<file path="src/rtl/controlador_seleccion.sv">
// controlador_seleccion: debounces the player buttons, runs the character
// selection FSM (00 none, 01 Rick, 10 Morty) and moves the chosen sprite
// once per frame, during vertical blanking, clamped to the visible screen.
module controlador_seleccion #(
   parameter int DEBOUNCE_CYCLES = 250000,
   parameter int H_ACTIVE        = 640,
   parameter int V_ACTIVE        = 480,
   parameter int SPRITE_W        = 32,
   parameter int SPRITE_H        = 32,
   parameter int STEP            = 2
) (
   input  logic       clk,
   input  logic       rst,
   input  logic       boton_sel,
   input  logic       boton_ok,
   input  logic       boton_izq,
   input  logic       boton_der,
   input  logic       boton_arr,
   input  logic       boton_aba,
   input  logic [9:0] cuentaX,
   input  logic [9:0] cuentaY,
   output logic [1:0] contador_seleccionador,
   output logic [9:0] posX,
   output logic [9:0] posY,
   output logic       jugando
);

   localparam int         CW       = (DEBOUNCE_CYCLES > 1) ? $clog2(DEBOUNCE_CYCLES) : 1;
   localparam logic [9:0] X_MAX    = 10'(H_ACTIVE - SPRITE_W);
   localparam logic [9:0] Y_MAX    = 10'(V_ACTIVE - SPRITE_H);
   localparam logic [9:0] X_CENTER = 10'((H_ACTIVE - SPRITE_W) / 2);
   localparam logic [9:0] Y_CENTER = 10'((V_ACTIVE - SPRITE_H) / 2);

   typedef enum logic [1:0] {IDLE, ELIGE_RICK, ELIGE_MORTY, JUGANDO} state_t;

   // Button index: 0 sel, 1 ok, 2 izq, 3 der, 4 arr, 5 aba
   logic [5:0] w_raw;
   logic [5:0] w_level;
   assign w_raw = {boton_aba, boton_arr, boton_der, boton_izq, boton_ok, boton_sel};

   genvar gi;
   generate
      for (gi = 0; gi < 6; gi++) begin : g_btn
         logic          r_sync1;
         logic          r_sync2;
         logic          r_level;
         logic [CW-1:0] r_cnt;

         // Two-flop synchronizer, then accept a new level only after
         // DEBOUNCE_CYCLES consecutive differing samples
         always_ff @(posedge clk or negedge rst) begin
            if (!rst) begin
               r_sync1 <= 1'b0;
               r_sync2 <= 1'b0;
               r_level <= 1'b0;
               r_cnt   <= '0;
            end else begin
               r_sync1 <= w_raw[gi];
               r_sync2 <= r_sync1;
               if (r_sync2 == r_level) begin
                  r_cnt <= '0;
               end else if (r_cnt == CW'(DEBOUNCE_CYCLES - 1)) begin
                  r_level <= r_sync2;
                  r_cnt   <= '0;
               end else begin
                  r_cnt <= r_cnt + 1'b1;
               end
            end
         end

         assign w_level[gi] = r_level;
      end
   endgenerate

   logic [1:0] r_lvl_prev;
   logic [1:0] r_pulse;
   logic       w_sel_pulse;
   logic       w_ok_pulse;

   // Registered rising-edge detect on the debounced sel/ok levels
   always_ff @(posedge clk or negedge rst) begin
      if (!rst) begin
         r_lvl_prev <= 2'b00;
         r_pulse    <= 2'b00;
      end else begin
         r_lvl_prev <= w_level[1:0];
         r_pulse    <= w_level[1:0] & ~r_lvl_prev;
      end
   end

   assign w_sel_pulse = r_pulse[0];
   assign w_ok_pulse  = r_pulse[1];

   state_t     r_state;
   state_t     w_state_next;
   logic [1:0] r_sel;
   logic [1:0] w_sel_next;
   logic       r_jugando;
   logic [9:0] r_pos_x;
   logic [9:0] r_pos_y;

   // Next state and selection code; ok takes priority over sel
   always_comb begin
      w_state_next = r_state;
      w_sel_next   = r_sel;
      case (r_state)
         IDLE: begin
            if (w_sel_pulse) begin
               w_state_next = ELIGE_RICK;
               w_sel_next   = 2'b01;
            end
         end
         ELIGE_RICK: begin
            if (w_ok_pulse) begin
               w_state_next = JUGANDO;
            end else if (w_sel_pulse) begin
               w_state_next = ELIGE_MORTY;
               w_sel_next   = 2'b10;
            end
         end
         ELIGE_MORTY: begin
            if (w_ok_pulse) begin
               w_state_next = JUGANDO;
            end else if (w_sel_pulse) begin
               w_state_next = ELIGE_RICK;
               w_sel_next   = 2'b01;
            end
         end
         JUGANDO: begin
            if (w_ok_pulse) begin
               w_state_next = IDLE;
               w_sel_next   = 2'b00;
            end
         end
         default: begin
            w_state_next = IDLE;
            w_sel_next   = 2'b00;
         end
      endcase
   end

   logic               w_tick;
   logic               w_entry;
   logic signed [10:0] w_dx;
   logic signed [10:0] w_dy;
   logic signed [10:0] w_x_sum;
   logic signed [10:0] w_y_sum;
   logic [9:0]         w_pos_x_next;
   logic [9:0]         w_pos_y_next;

   assign w_tick  = (cuentaX == 10'd0) && (cuentaY == 10'(V_ACTIVE));
   assign w_entry = (r_state != JUGANDO) && (w_state_next == JUGANDO);

   // Signed step, saturating add and recenter-on-entry for the sprite position
   always_comb begin
      w_dx = 11'sd0;
      w_dy = 11'sd0;
      if (w_level[3] && !w_level[2]) w_dx = 11'(STEP);
      else if (w_level[2] && !w_level[3]) w_dx = -(11'(STEP));
      if (w_level[5] && !w_level[4]) w_dy = 11'(STEP);
      else if (w_level[4] && !w_level[5]) w_dy = -(11'(STEP));
      w_x_sum = $signed({1'b0, r_pos_x}) + w_dx;
      w_y_sum = $signed({1'b0, r_pos_y}) + w_dy;

      w_pos_x_next = r_pos_x;
      w_pos_y_next = r_pos_y;
      if (w_entry) begin
         w_pos_x_next = X_CENTER;
         w_pos_y_next = Y_CENTER;
      end else if ((r_state == JUGANDO) && w_tick) begin
         if (w_x_sum < 11'sd0)                         w_pos_x_next = 10'd0;
         else if (w_x_sum > $signed({1'b0, X_MAX}))    w_pos_x_next = X_MAX;
         else                                          w_pos_x_next = w_x_sum[9:0];
         if (w_y_sum < 11'sd0)                         w_pos_y_next = 10'd0;
         else if (w_y_sum > $signed({1'b0, Y_MAX}))    w_pos_y_next = Y_MAX;
         else                                          w_pos_y_next = w_y_sum[9:0];
      end
   end

   // State, selection code, play flag and position registers
   always_ff @(posedge clk or negedge rst) begin
      if (!rst) begin
         r_state   <= IDLE;
         r_sel     <= 2'b00;
         r_jugando <= 1'b0;
         r_pos_x   <= X_CENTER;
         r_pos_y   <= Y_CENTER;
      end else begin
         r_state   <= w_state_next;
         r_sel     <= w_sel_next;
         r_jugando <= (w_state_next == JUGANDO);
         r_pos_x   <= w_pos_x_next;
         r_pos_y   <= w_pos_y_next;
      end
   end

   assign contador_seleccionador = r_sel;
   assign jugando                = r_jugando;
   assign posX                   = r_pos_x;
   assign posY                   = r_pos_y;

endmodule

</file>
<file path="config.mk">
export PLATFORM = asap7
export DESIGN_NAME = controlador_seleccion
export DESIGN_NICKNAME = d
export VERILOG_FILES = /design/src/rtl/controlador_seleccion.sv
export SDC_FILE = /design/constraint.sdc
export NUM_CORES = 1
export LEC_CHECK = 0
export ABC_AREA = 1
export BUFFER_PORTS_ARGS = -buffer_cell BUFx2_ASAP7_75t_R
export CAP_MARGIN = 20
export CORE_MARGIN = 2
export CORE_UTILIZATION = 40
export CORNER = TC
export DETAILED_ROUTE_END_ITERATION = 12
export SETUP_SLACK_MARGIN = 5.0
export SLEW_MARGIN = 20
export SYNTH_ARGS = -nofsm -noshare
export SYNTH_HDL_FRONTEND = slang
export SYNTH_SLANG_ARGS = --single-unit
</file>
<file path="constraint.sdc">
# times in ps, capacitances in fF
create_clock -name clk -period 540 [get_ports clk]
set_input_delay 81 -clock clk [delete_from_list [all_inputs] [get_ports clk]]
set_output_delay 81 -clock clk [all_outputs]
set_load 2 [all_outputs]
</file>
# Word-level counts from Yosys, hierarchy flattened
# Index checks and enable logic that the tools add are counted.
# word_totals
out_inout_bits	23
elab_cells	130
input_bits	28
register_bits	155
# op_classes
n_eq_ne	22
n_mux	36
n_bitwise	8
reduce_logical	21
n_lt_le_gt_ge	4
n_addsub	8
# ops
op	n
$mux W18	12
$add A18 B1 Y18 const B	6
$eq A18 B18 Y1 const B	6
$mux W10	8
$mux W11	4
$add A11 B11 Y11	2
$lt A11 B1 Y1 const B	2
$mux W2	10
$pmux W2 S4	2
$reduce_and A2 Y1	6
$gt A11 B10 Y1 const B	1
$gt A11 B11 Y1 const B	1
$eq A10 B9 Y1 const B	1
$logic_not A10 Y1	1
$ne A2 B2 Y1 const B	5
$logic_and A1 B1 Y1	7
$eq A1 B1 Y1	6
$eq A2 B2 Y1 const B	3
$not A1 Y1	6
$logic_not A1 Y1	4
$reduce_and A4 Y1	1
$and A2 B2 Y2	1
$eq A2 B1 Y1 const B	1
$logic_not A2 Y1	1
other kinds (2)	2

# Longest topological paths before layout
# Gate-level depths: netlist of the first run.
# logic_depth
ltp_word	10
mapped_depth	14
ltp_nobuf	13

# Least setup slack after synthesis of the first run
# No wires, ideal clock.
# synth_path
kind	register to register
from	register g_btn[4].r_level
to	register r_pos_y[1], in the netlist posY[1]
path_stages_with_launch	14
slack_ps	173.1
setup_ps	25.1
t_required_ps	514.9
arrival_time_ps	341.8
path_buffers	0
synth_period_minus_slack_ps	366.9
path_cell_list	DFFASRHQNx1 XOR2x2 NAND2x1 INVx1 FAx1 INVx1 NOR2x1 NAND2x1 NOR2x1 NAND2x1 NAND3x1 AND2x2 OAI21x1 OAI21x1
# synth_between
elab_chain_cells	9
elab_cells_between_ends	12
classes_between	1 x add/sub; 2 x order compare; 6 x mux; 3 x reduce/logical
# synth_lines
element	line	text
from (decl)	46	logic r_level;
from (signal assigned)	63	r_level <= r_sync2;
$logic_and A1 B1 Y1 / $logic_not A1 Y1 (equally long branches)	161, 160	
$mux W11 / $logic_and A1 B1 Y1 (equally long branches)	161, 160	
$mux W11 (*)	160	if (w_level[5] && !w_level[4]) w_dy = 11'(STEP);
$add A11 B11 Y11 (*)	163	w_y_sum = $signed({1'b0, r_pos_y}) + w_dy;
$gt A11 B10 Y1	175	else if (w_y_sum > $signed({1'b0, Y_MAX})) w_pos_y_next = Y_MAX;
$mux W10	175	
$mux W10 (*)	174	if (w_y_sum < 11'sd0) w_pos_y_next = 10'd0;
$mux W10 (*)	170	end else if ((r_state == JUGANDO) && w_tick) begin
$mux W10 (*)	167	if (w_entry) begin
to (signal assigned)	193	r_pos_y <= w_pos_y_next;
to (decl)	100	logic [9:0] r_pos_y;
# Mark *: on every way between the ends. The rest lies on a longest branch, timed or not. The select of a mux whose other input is x is not followed.
# A chain may end at the register's enable or synchronous reset.

# Final worst setup path of the first run
# layout_path
from	register g_btn[2].r_level
to	register r_pos_x[7], in the netlist posX[7]
# layout_between
elab_chain_cells	9
elab_cells_between_ends	12
classes_between	1 x add/sub; 2 x order compare; 6 x mux; 3 x reduce/logical
# layout_lines
element	line	text
from (decl)	46	
from (signal assigned)	63	
$logic_and A1 B1 Y1 / $logic_not A1 Y1 (equally long branches)	159, 158	
$mux W11 / $logic_and A1 B1 Y1 (equally long branches)	159, 158	
$mux W11 (*)	158	if (w_level[3] && !w_level[2]) w_dx = 11'(STEP);
$add A11 B11 Y11 (*)	162	w_x_sum = $signed({1'b0, r_pos_x}) + w_dx;
$gt A11 B11 Y1	172	else if (w_x_sum > $signed({1'b0, X_MAX})) w_pos_x_next = X_MAX;
$mux W10	172	
$mux W10 (*)	171	if (w_x_sum < 11'sd0) w_pos_x_next = 10'd0;
$mux W10 (*)	170	
$mux W10 (*)	167	
to (signal assigned)	192	r_pos_x <= w_pos_x_next;
to (decl)	99	logic [9:0] r_pos_x;
# Marks and branches as above.

==> results.cfg, run 1 <==
[status]
status = completed

[synthesis]
synth_area_leaders = DFFASRHQNx1 45%, NAND2x1 6.5%, INVx1 6.3%, NOR2x1 5.6%, AND3x1 5.5%
synth.most_common_cell = INVx1
syn_area_per_cell_um2 = 0.135
yosysTopAreaCell = DFFASRHQNx1
synthArstFlopShare = 1.00
synth.top_cell.area_share = 0.446
ys_seq_area_frac = 0.446
netlist_instances = 956
synth_seq_cells = 152
synth_common_cells = 185 x INVx1, 152 x DFFASRHQNx1, 96 x NAND2x1
yosysUniqueCellTypes = 41
synthesis.area_um2 = 129
synth_ff_type = DFFASRHQNx1
ys_warn_count = 1

[sta]
setup_tns_ps = 0
finalCritPeriodShare = 0.749
hold_viol_final = 0
finalSetupViolCount = 0
tightestPinTransition_ps = 216
slew_violations = 0
layout_setup_ws_ps = 136
rsz0062_at_grt = no
clock_skew_ps = 6.87
slew_headroom = 0.326
fin_crit_ps = 404
fmax_mhz = 2470

[setup_path]
worstPathRequired_ps = 604
cp-end-kind = flip-flop
crit_fanout = 7
cp.arrival_ps = 468
startpoint_type = flip-flop
crit_type = flip-flop to flip-flop

[grt]
grt_pass1_vias = 7655
grt_pass1_wl_um = 3630
overflow = 0
grt_max_degree = 73
track_usage = 0.0559

[place]
place_inst = 1277
dp_slack_ps = 136
place.gp.congestion = 0.530
port_buffers = 47
dp_hpwl_um = 1640

[floorplan]
ios = 51
coreArea_um2 = 314
die_area_um2 = 483
num_rows = 65
chipWidth_um = 22.0
die_h_um = 22.0
start_util = 0.412

[drt]
drt_wl_total_um = 2130
drt_iter0_drc = 163
vias_per_cell = 6.21
post_drt_wl_per_cell_um = 1.62
wl_m3_um = 1050
wl_m4_um = 106
drc_errors = 0
vias = 8169
dr.pass1.iters = 4
drt-m2-wl_um = 914
ant_nets = 0

[flow_run]
maxCapViolations = 0

[layout]
n_antenna_cell = 0
fin_cells = 1315
drive_gt1_frac = 0.205
syn_to_final_growth_pct = 15.0
nNetsFinal = 1202

[power_and_ir_drop]
pwr_density_cell_nw_per_um2 = 3730
fin_total_pwr_uw = 554
peakVddDrop_mv = 1.82
p_leak_uw = 0.112

[min_path]
min_path_type = input pin to flip-flop

[clocking]
post_cts.repair.setup_buffers = 0
cts_hold_buf = 6
cts_resized = 0
root_buffer = BUFx4
cts.sinks = 152
clkSlewWorstSetupHoldPaths_ps = 18
htreeDepth = 4
clock_latency_ps = 87
cts_tree = built
numCtsBuffers = 17
cts_buffer_depth = 2
-- worst max-delay path, cell delays in order, from the launching register on --
cell and delay [ps]:
DFFASRHQNx1 106, XNOR2x1 43, NOR2x2 22, FAx1 21, INVx1 23, NAND3x1 16, OAI21x1 19, AOI21x1 19
OAI21x1 21, XNOR2x2 41, NAND2x2 13, OAI21x1 19, OAI21x1 16
-- area by class of cell --
class	count	area, um^2
Clock buffer	20	3.95
Clock inverter	12	1.92
Fill cell	1642	165
Inverter	192	8.54
Multi-Input combinational cell	597	61.6
Sequential cell	152	57.6
Tap cell	130	3.79
Tie cell	155	6.78
Timing Repair Buffer	57	4.30
-- path summary, 6_finish.rpt --
kind | start | endpoint | slack, ps | cells after the start
min | boton_sel | g_btn[0].r_sync1 | 12 | 2
max in group asynchronous | rst | g_btn[3].r_cnt[17] | 374 | 2
min in group asynchronous | rst | g_btn[1].r_sync1 | 14 | 1
max reg2reg | g_btn[2].r_level | posX[7] | 136 | 12
max | g_btn[2].r_level | posX[7] | 136 | 12
min reg2reg | g_btn[1].r_sync1 | g_btn[1].r_sync2 | 45 | 1
-- cell families after synthesis --
kind of cell / synth area share
xor gates and xnor gates: 0.0588
adders and majority gates: 0.00316
buffers and inverters: 0.0762
AOI/OAI and AO/OA: 0.135
and+or+nand+nor: 0.281
other: 0.000677
DFF: 0.446
-- layer usage --
layer  vias up  global-route usage  part of all wire
M7           -                   0                 0
M6           0                   0                 0
M5           0              0.0138             0.024
M4          46              0.0159             0.050
M3         224               0.110              0.50
M2        4598               0.133              0.43
M1        3301                   -                 -
-- per-stage QoR --
| stage | hold WS, ps | util | area, um^2 |
|---|---|---|---|
| 3_3_place_gp | 48.0 | 0.453 | 142 |
| 3_5_place_dp | 47.8 | 0.453 | 142 |
| 5_1_grt | 4.16 | 0.473 | 149 |
| 6_report | 12.0 | 0.473 | 149 |
| 4_1_cts | 6.77 | 0.473 | 149 |
| 2_1_floorplan | 46.6 | - | 136 |
-- sequential cells by signal (all words and copies together) (netlist names) --
signal,count
g_btn.r_cnt,108
posX,9
posY,8
g_btn.r_level,6
g_btn.r_sync1,6
g_btn.r_sync2,6
contador_seleccionador,2
r_lvl_prev,2
r_pulse,2
r_state,2
jugando,1
-- where the power goes --
group	leakage [uW]	total [uW]	internal (uW)	switching (uW)
Combinational	0.0817	34.9	10.4	24.4
Clock	0.00752	313	165	147
Sequential	0.0228	206	203	3.16
Total	0.112	554	379	175
-- cell usage in the layout, fill, tap and decap left out, drive strengths merged, types with 4 or more instances in the layout --
cell       netlist  final
NOR2            91     91
AOI21           32     32
NAND2          103    103
OAI21           35     35
TIEHI            1    152
OR4             11     11
BUF             13     77
OR5              4      4
AO21            53     53
XOR2            42     42
AND4            16     16
AND2            36     36
OR2              4      4
DFFASRHQN      152    152
OR3             15     15
OA21            42     42
INV            192    201
AND3            82     82
XNOR2            5      5
AND5             4      4
NAND3           13     13
No activity file was read; power rests on OpenSTA's default activity.
==> run 2, diff against run 1 <==
==> constraint.sdc (replaced) <==
# times in ps, capacitances in fF
create_clock -name clk -period 420 [get_ports clk]
set_input_delay 63 -clock clk [delete_from_list [all_inputs] [get_ports clk]]
set_output_delay 63 -clock clk [all_outputs]
set_load 2 [all_outputs]
==> run 2 against run 1 <==
  * Worst setup slack worse by 110 ps
  * Register-to-register slack lost 110 ps
  * Via count increased by 0.86%
  * Critical endpoint is now posX[8]
  * Die area stayed put
  * Highest routed layer unchanged
  * First-iteration DRC count grew 3.1%
  * Power increased by 25%
  * Non-clock buffer count up 10
  * Critical path depth unchanged
  * Global-route usage is 0.052 points lower
==> results.cfg, run 2 (same netlist as run 1, synthesis figures left out) <==
[drt]
wl_m4_um = 105
drt_iter0_drc = 168
drt_wl_total_um = 2130
vias = 8239
vias_per_cell = 6.22
post_drt_wl_per_cell_um = 1.61
drc_errors = 0
top_layer = M5
drt-m2-wl_um = 917
ant_nets = 0
dr.pass1.iters = 3
wl_m3_um = 1060

[clocking]
htreeDepth = 4
cts_resized = 0
root_buffer = BUFx4
cts_hold_buf = 13
numCtsBuffers = 17
cts_tree = built
post_cts.repair.setup_buffers = 0
clkSlewWorstSetupHoldPaths_ps = 17
cts_buffer_depth = 2
clock_latency_ps = 86
cts.sinks = 152

[setup_path]
critical_path.cell_chain = BUFx3 -> NOR2x2 -> FAx1 -> INVx1 -> NAND3x1 -> OAI21x1 -> AOI21x1 -> OAI21x1 -> XNOR2x2 -> NAND2x2 -> OAI21x1 -> OAI21x1
cp.buffers_inverters = 2
slowest_stage = DFFASRHQNx1
crit_fanout = 6
startpoint_type = flip-flop
worstPathRequired_ps = 483
cp.arrival_ps = 461
rr_startpoint = g_btn[2].r_level
crit_family = flip-flops
crit_top_cell = OAI21x1
cp-end-kind = flip-flop
cpPeakStageDelay_ps = 96
crit_type = flip-flop to flip-flop
cp-startpoint = g_btn[2].r_level

[layout]
largest_reg_flops = 108
drive_gt1_frac = 0.212
nNetsFinal = 1212
syn_to_final_growth_pct = 15.1
final_cell_mix = 185 x INVx1, 152 x DFFASRHQNx1, 152 x TIEHIx1
n_antenna_cell = 0
largest_register = g_btn.r_cnt
n_fill_cell = 1693
layout_commonest_cell = INVx1
fin_util = 0.474

[floorplan]
ios = 51
die_h_um = 22.0
die_area_um2 = 483
start_util = 0.412
chipWidth_um = 22.0
num_rows = 65
coreArea_um2 = 314

[power_and_ir_drop]
switching_power_uw = 207
seqPwrFrac = 0.382
switching_share = 0.297
pwr-share-clk = 0.550
peakVddDrop_mv = 2.97
pwr_density_cell_nw_per_um2 = 4670
fin_total_pwr_uw = 694
p_comb_frac = 0.067
internal_power_uw = 488
p_leak_uw = 0.113

[min_path]
min_path_type = input pin to async pin

[sta]
slew_violations = 0
fmax_mhz = 2520
tightestPinTransition_ps = 186
fin_crit_ps = 397
finalSetupViolCount = 0
setup_tns_ps = 0
rsz0062_at_grt = no
finalCritPeriodShare = 0.946
hold_viol_final = 0
worst_hold_slack_ps = 8.08
slew_headroom = 0.419
clock_skew_ps = 6.10

[grt]
grt_max_degree = 94
grt_pass1_vias = 7718
overflow = 0
grt_pass1_wl_um = 3600
track_usage = 0.0554

[place]
port_buffers = 47
place.gp.congestion = 0.533
dp_hpwl_um = 1630

[status]
status = completed

[flow_run]
maxCapViolations = 0
[run 2: final cells by class]
type / count / area, um^2 / area share
tie cells: 155 / 6.78 / 0.0456
flip-flops and latches: 152 / 57.6 / 0.388
inverters: 192 / 8.54 / 0.0575
clock buffers: 23 / 4.17 / 0.0280
clock inverters: 9 / 0.787 / 0.00530
well taps: 130 / 3.79 / 0.0255
multi-input cells: 597 / 61.6 / 0.414
repair buffers: 67 / 5.37 / 0.0361
[run 2: per-stage QoR]
step                      setup WS [ps]  area [um^2]  std cells
after floorplan                    53.1          136       1109
after global placement             31.5          143       1280
after detailed placement           22.5          143       1280
after CTS                          22.5          149       1325
after global routing               5.42          149       1325
final                              22.6          149       1325
[run 2: routing by layer]
layer / GRT usage / vias up
M4: 0.0159 / 45
M7: 0 / -
M5: 0.0139 / 0
M1: - / 3321
M3: 0.111 / 206
M2: 0.129 / 4667
M6: 0 / 0
[run 2: final timing paths]
| kind | end | slack [ps] | cells past startpoint |
|---|---|---|---|
| worst min-delay path | g_btn[4].r_cnt[16] | 8 | 2 |
| worst max-delay path | posX[8] | 23 | 12 |
| worst min register to register | g_btn[1].r_sync2 | 47 | 1 |
| worst max register to register | posX[8] | 23 | 12 |
| max in group asynchronous | g_btn[3].r_cnt[13] | 277 | 3 |
| min in group clk | g_btn[1].r_sync1 | 12 | 3 |
[run 2: power groups by stage]
stage                     logic, uW  clock network (uW)  registers (uW)
after global routing           50.9                 403             265
final                          46.8                 382             266
after CTS                      47.0                 390             266
after floorplan                29.2                   0             271
after global placement         44.8                   0             272
after detailed placement       44.9                   0             272
==> run 3, diff against run 2 <==
--- a/config.mk
+++ b/config.mk
@@ -7,7 +7,6 @@
 export LEC_CHECK = 0
 export ABC_AREA = 1
 export BUFFER_PORTS_ARGS = -buffer_cell BUFx2_ASAP7_75t_R
-export CAP_MARGIN = 20
 export CORE_MARGIN = 2
 export CORE_UTILIZATION = 40
 export CORNER = TC
==> constraint.sdc (replaced) <==
# times in ps, capacitances in fF
create_clock -name clk -period 420 [get_ports clk]
set_input_delay 84 -clock clk [delete_from_list [all_inputs] [get_ports clk]]
set_output_delay 84 -clock clk [all_outputs]
set_load 2 [all_outputs]
==> run 3 against run 2 <==
  * Final area decreased by 0.55%
  * Sequential power about the same
  * Clock skew increased by 0.34 ps
  * Die area unchanged
  * Fmax increased by 0.86%
  * Final cell count decreased by 0.45%
  * Worst setup slack improved by 3.4 ps
  * Clock power decreased by 4%
  * Sequential share of layout area increased by 0.21 points
  * Worst hold slack improved by 7.4 ps
  * First-iteration DRC count decreased by 49%
==> results.cfg, run 3 (same netlist as run 1, synthesis figures left out) <==
[status]
status = completed

[sta]
clock_skew_ps = 6.44
slew_violations = 0
slew_headroom = 0.595
layout_setup_ws_ps = 26.0
tightestPinTransition_ps = 130
finalSetupViolCount = 0
fmax_mhz = 2540
fin_crit_ps = 394
setup_tns_ps = 0
worst_hold_slack_ps = 15.5
finalCritPeriodShare = 0.938
hold_viol_final = 0
rsz0062_at_grt = no

[clocking]
numCtsBuffers = 17
cts_buffer_depth = 2
cts.sinks = 152
clkSlewWorstSetupHoldPaths_ps = 18
cts_tree = built
clock_latency_ps = 86
cts_resized = 0
cts_hold_buf = 6
post_cts.repair.setup_buffers = 0
htreeDepth = 4
root_buffer = BUFx4

[place]
place.gp.congestion = 0.527
port_buffers = 47
dp_slack_ps = 25.8
dp_hpwl_um = 1650

[setup_path]
cp.arrival_ps = 458
slowest_stage = DFFASRHQNx1
crit_fanout = 6
startpoint_type = flip-flop
worstPathRequired_ps = 484
crit_top_cell = OAI21x1
cp-end-kind = flip-flop
rr_endpoint = posX[3]
rr_startpoint = g_btn[2].r_level
cpPeakStageDelay_ps = 97
critical_path.cell_chain = BUFx3 -> NOR2x2 -> FAx1 -> INVx1 -> NAND3x1 -> OAI21x1 -> AOI21x1 -> OAI21x1 -> XNOR2x2 -> NAND2x2 -> OAI21x1 -> OAI21x1
crit_type = flip-flop to flip-flop
rrSetupSlack_ps = 26
r2r_cells = 12

[drt]
drt_iter0_drc = 85
drc_errors = 0
ant_nets = 0
vias_per_cell = 6.32
vias = 8340
dr.pass1.iters = 4
post_drt_wl_per_cell_um = 1.65
drt_wl_total_um = 2180

[layout]
largest_reg_flops = 108
syn_to_final_growth_pct = 14.5
drive_gt1_frac = 0.208
layout_commonest_cell = INVx1
final_cell_mix = 185 x INVx1, 152 x DFFASRHQNx1, 152 x TIEHIx1
final-seq-area_um2 = 57.6
nNetsFinal = 1207
n_antenna_cell = 0
multi_input_comb_area_um2 = 61.6
n_fill_cell = 1671
largest_register = g_btn.r_cnt

[min_path]
min_path_cells = 2
worstHoldStart = boton_sel
min_path_type = input pin to flip-flop
hold_path_end = g_btn[0].r_sync1

[floorplan]
coreArea_um2 = 314
chipWidth_um = 22.0
die_h_um = 22.0
ios = 51
start_util = 0.412
die_area_um2 = 483
num_rows = 65

[flow_run]
maxCapViolations = 0

[grt]
grt_pass1_vias = 7664
overflow = 0
grt_max_degree = 69
track_usage = 0.0559
grt_pass1_wl_um = 3610

[power_and_ir_drop]
pwr_density_cell_nw_per_um2 = 4580
peakVddDrop_mv = 2.68
p_leak_uw = 0.112
## run 3: final cells by class
class / instances / area share
inverter: 192 / 0.0578
clock buffer: 21 / 0.0256
sequential: 152 / 0.390
timing repair buffer: 62 / 0.0327
tap: 130 / 0.0256
multi-input combinational: 597 / 0.417
tie: 155 / 0.0459
clock inverter: 10 / 0.00592
## run 3: layer usage
layer | vias up | routed length [um] | track usage | part of all wire
M1 | 3311 | - | - | -
M2 | 4712 | 929 | 0.132 | 0.43
M3 | 268 | 1070 | 0.109 | 0.49
M4 | 49 | 119 | 0.0155 | 0.055
M5 | 0 | 60 | 0.0156 | 0.028
M6 | 0 | 0 | 0 | 0
M7 | - | 0 | 0 | 0
## run 3: stage by stage
step           area, um^2  total power, uW  instances   util
3_5_place_dp          143              316       1281  0.455
6_report              148              677       1319  0.471
3_3_place_gp          143              316       1281  0.455
5_1_grt               148              703       1319  0.471
4_1_cts               148              685       1318  0.471
2_1_floorplan         136              301       1109      -
## run 3: where the power goes
part | switching [uW] | total, uW | internal [uW]
registers | 4.08 | 265 | 261
logic | 31.6 | 45.5 | 13.8
clock network | 172 | 366 | 195
## run 3: how the worst max path moves through the flow
stage	start	to	slack, ps
2_1_floorplan	g_btn[4].r_level	posY[1]	53
3_3_place_gp	g_btn[2].r_level	posX[7]	33
3_5_place_dp	g_btn[2].r_level	posX[2]	26
4_1_cts	g_btn[2].r_level	posX[3]	24
5_1_grt	g_btn[2].r_level	posX[3]	11
6_report	g_btn[2].r_level	posX[3]	26
## run 3: critical path: cells and delay by family, from the launching register on
| family | cells | cell delay [ps] |
|---|---|---|
| fa+ha+maj | 1 | 25 |
| compound gates | 5 | 93 |
| simple gates | 3 | 51 |
| buf+inv | 2 | 62 |
| flops | 1 | 97 |
| xor+xnor | 1 | 41 |
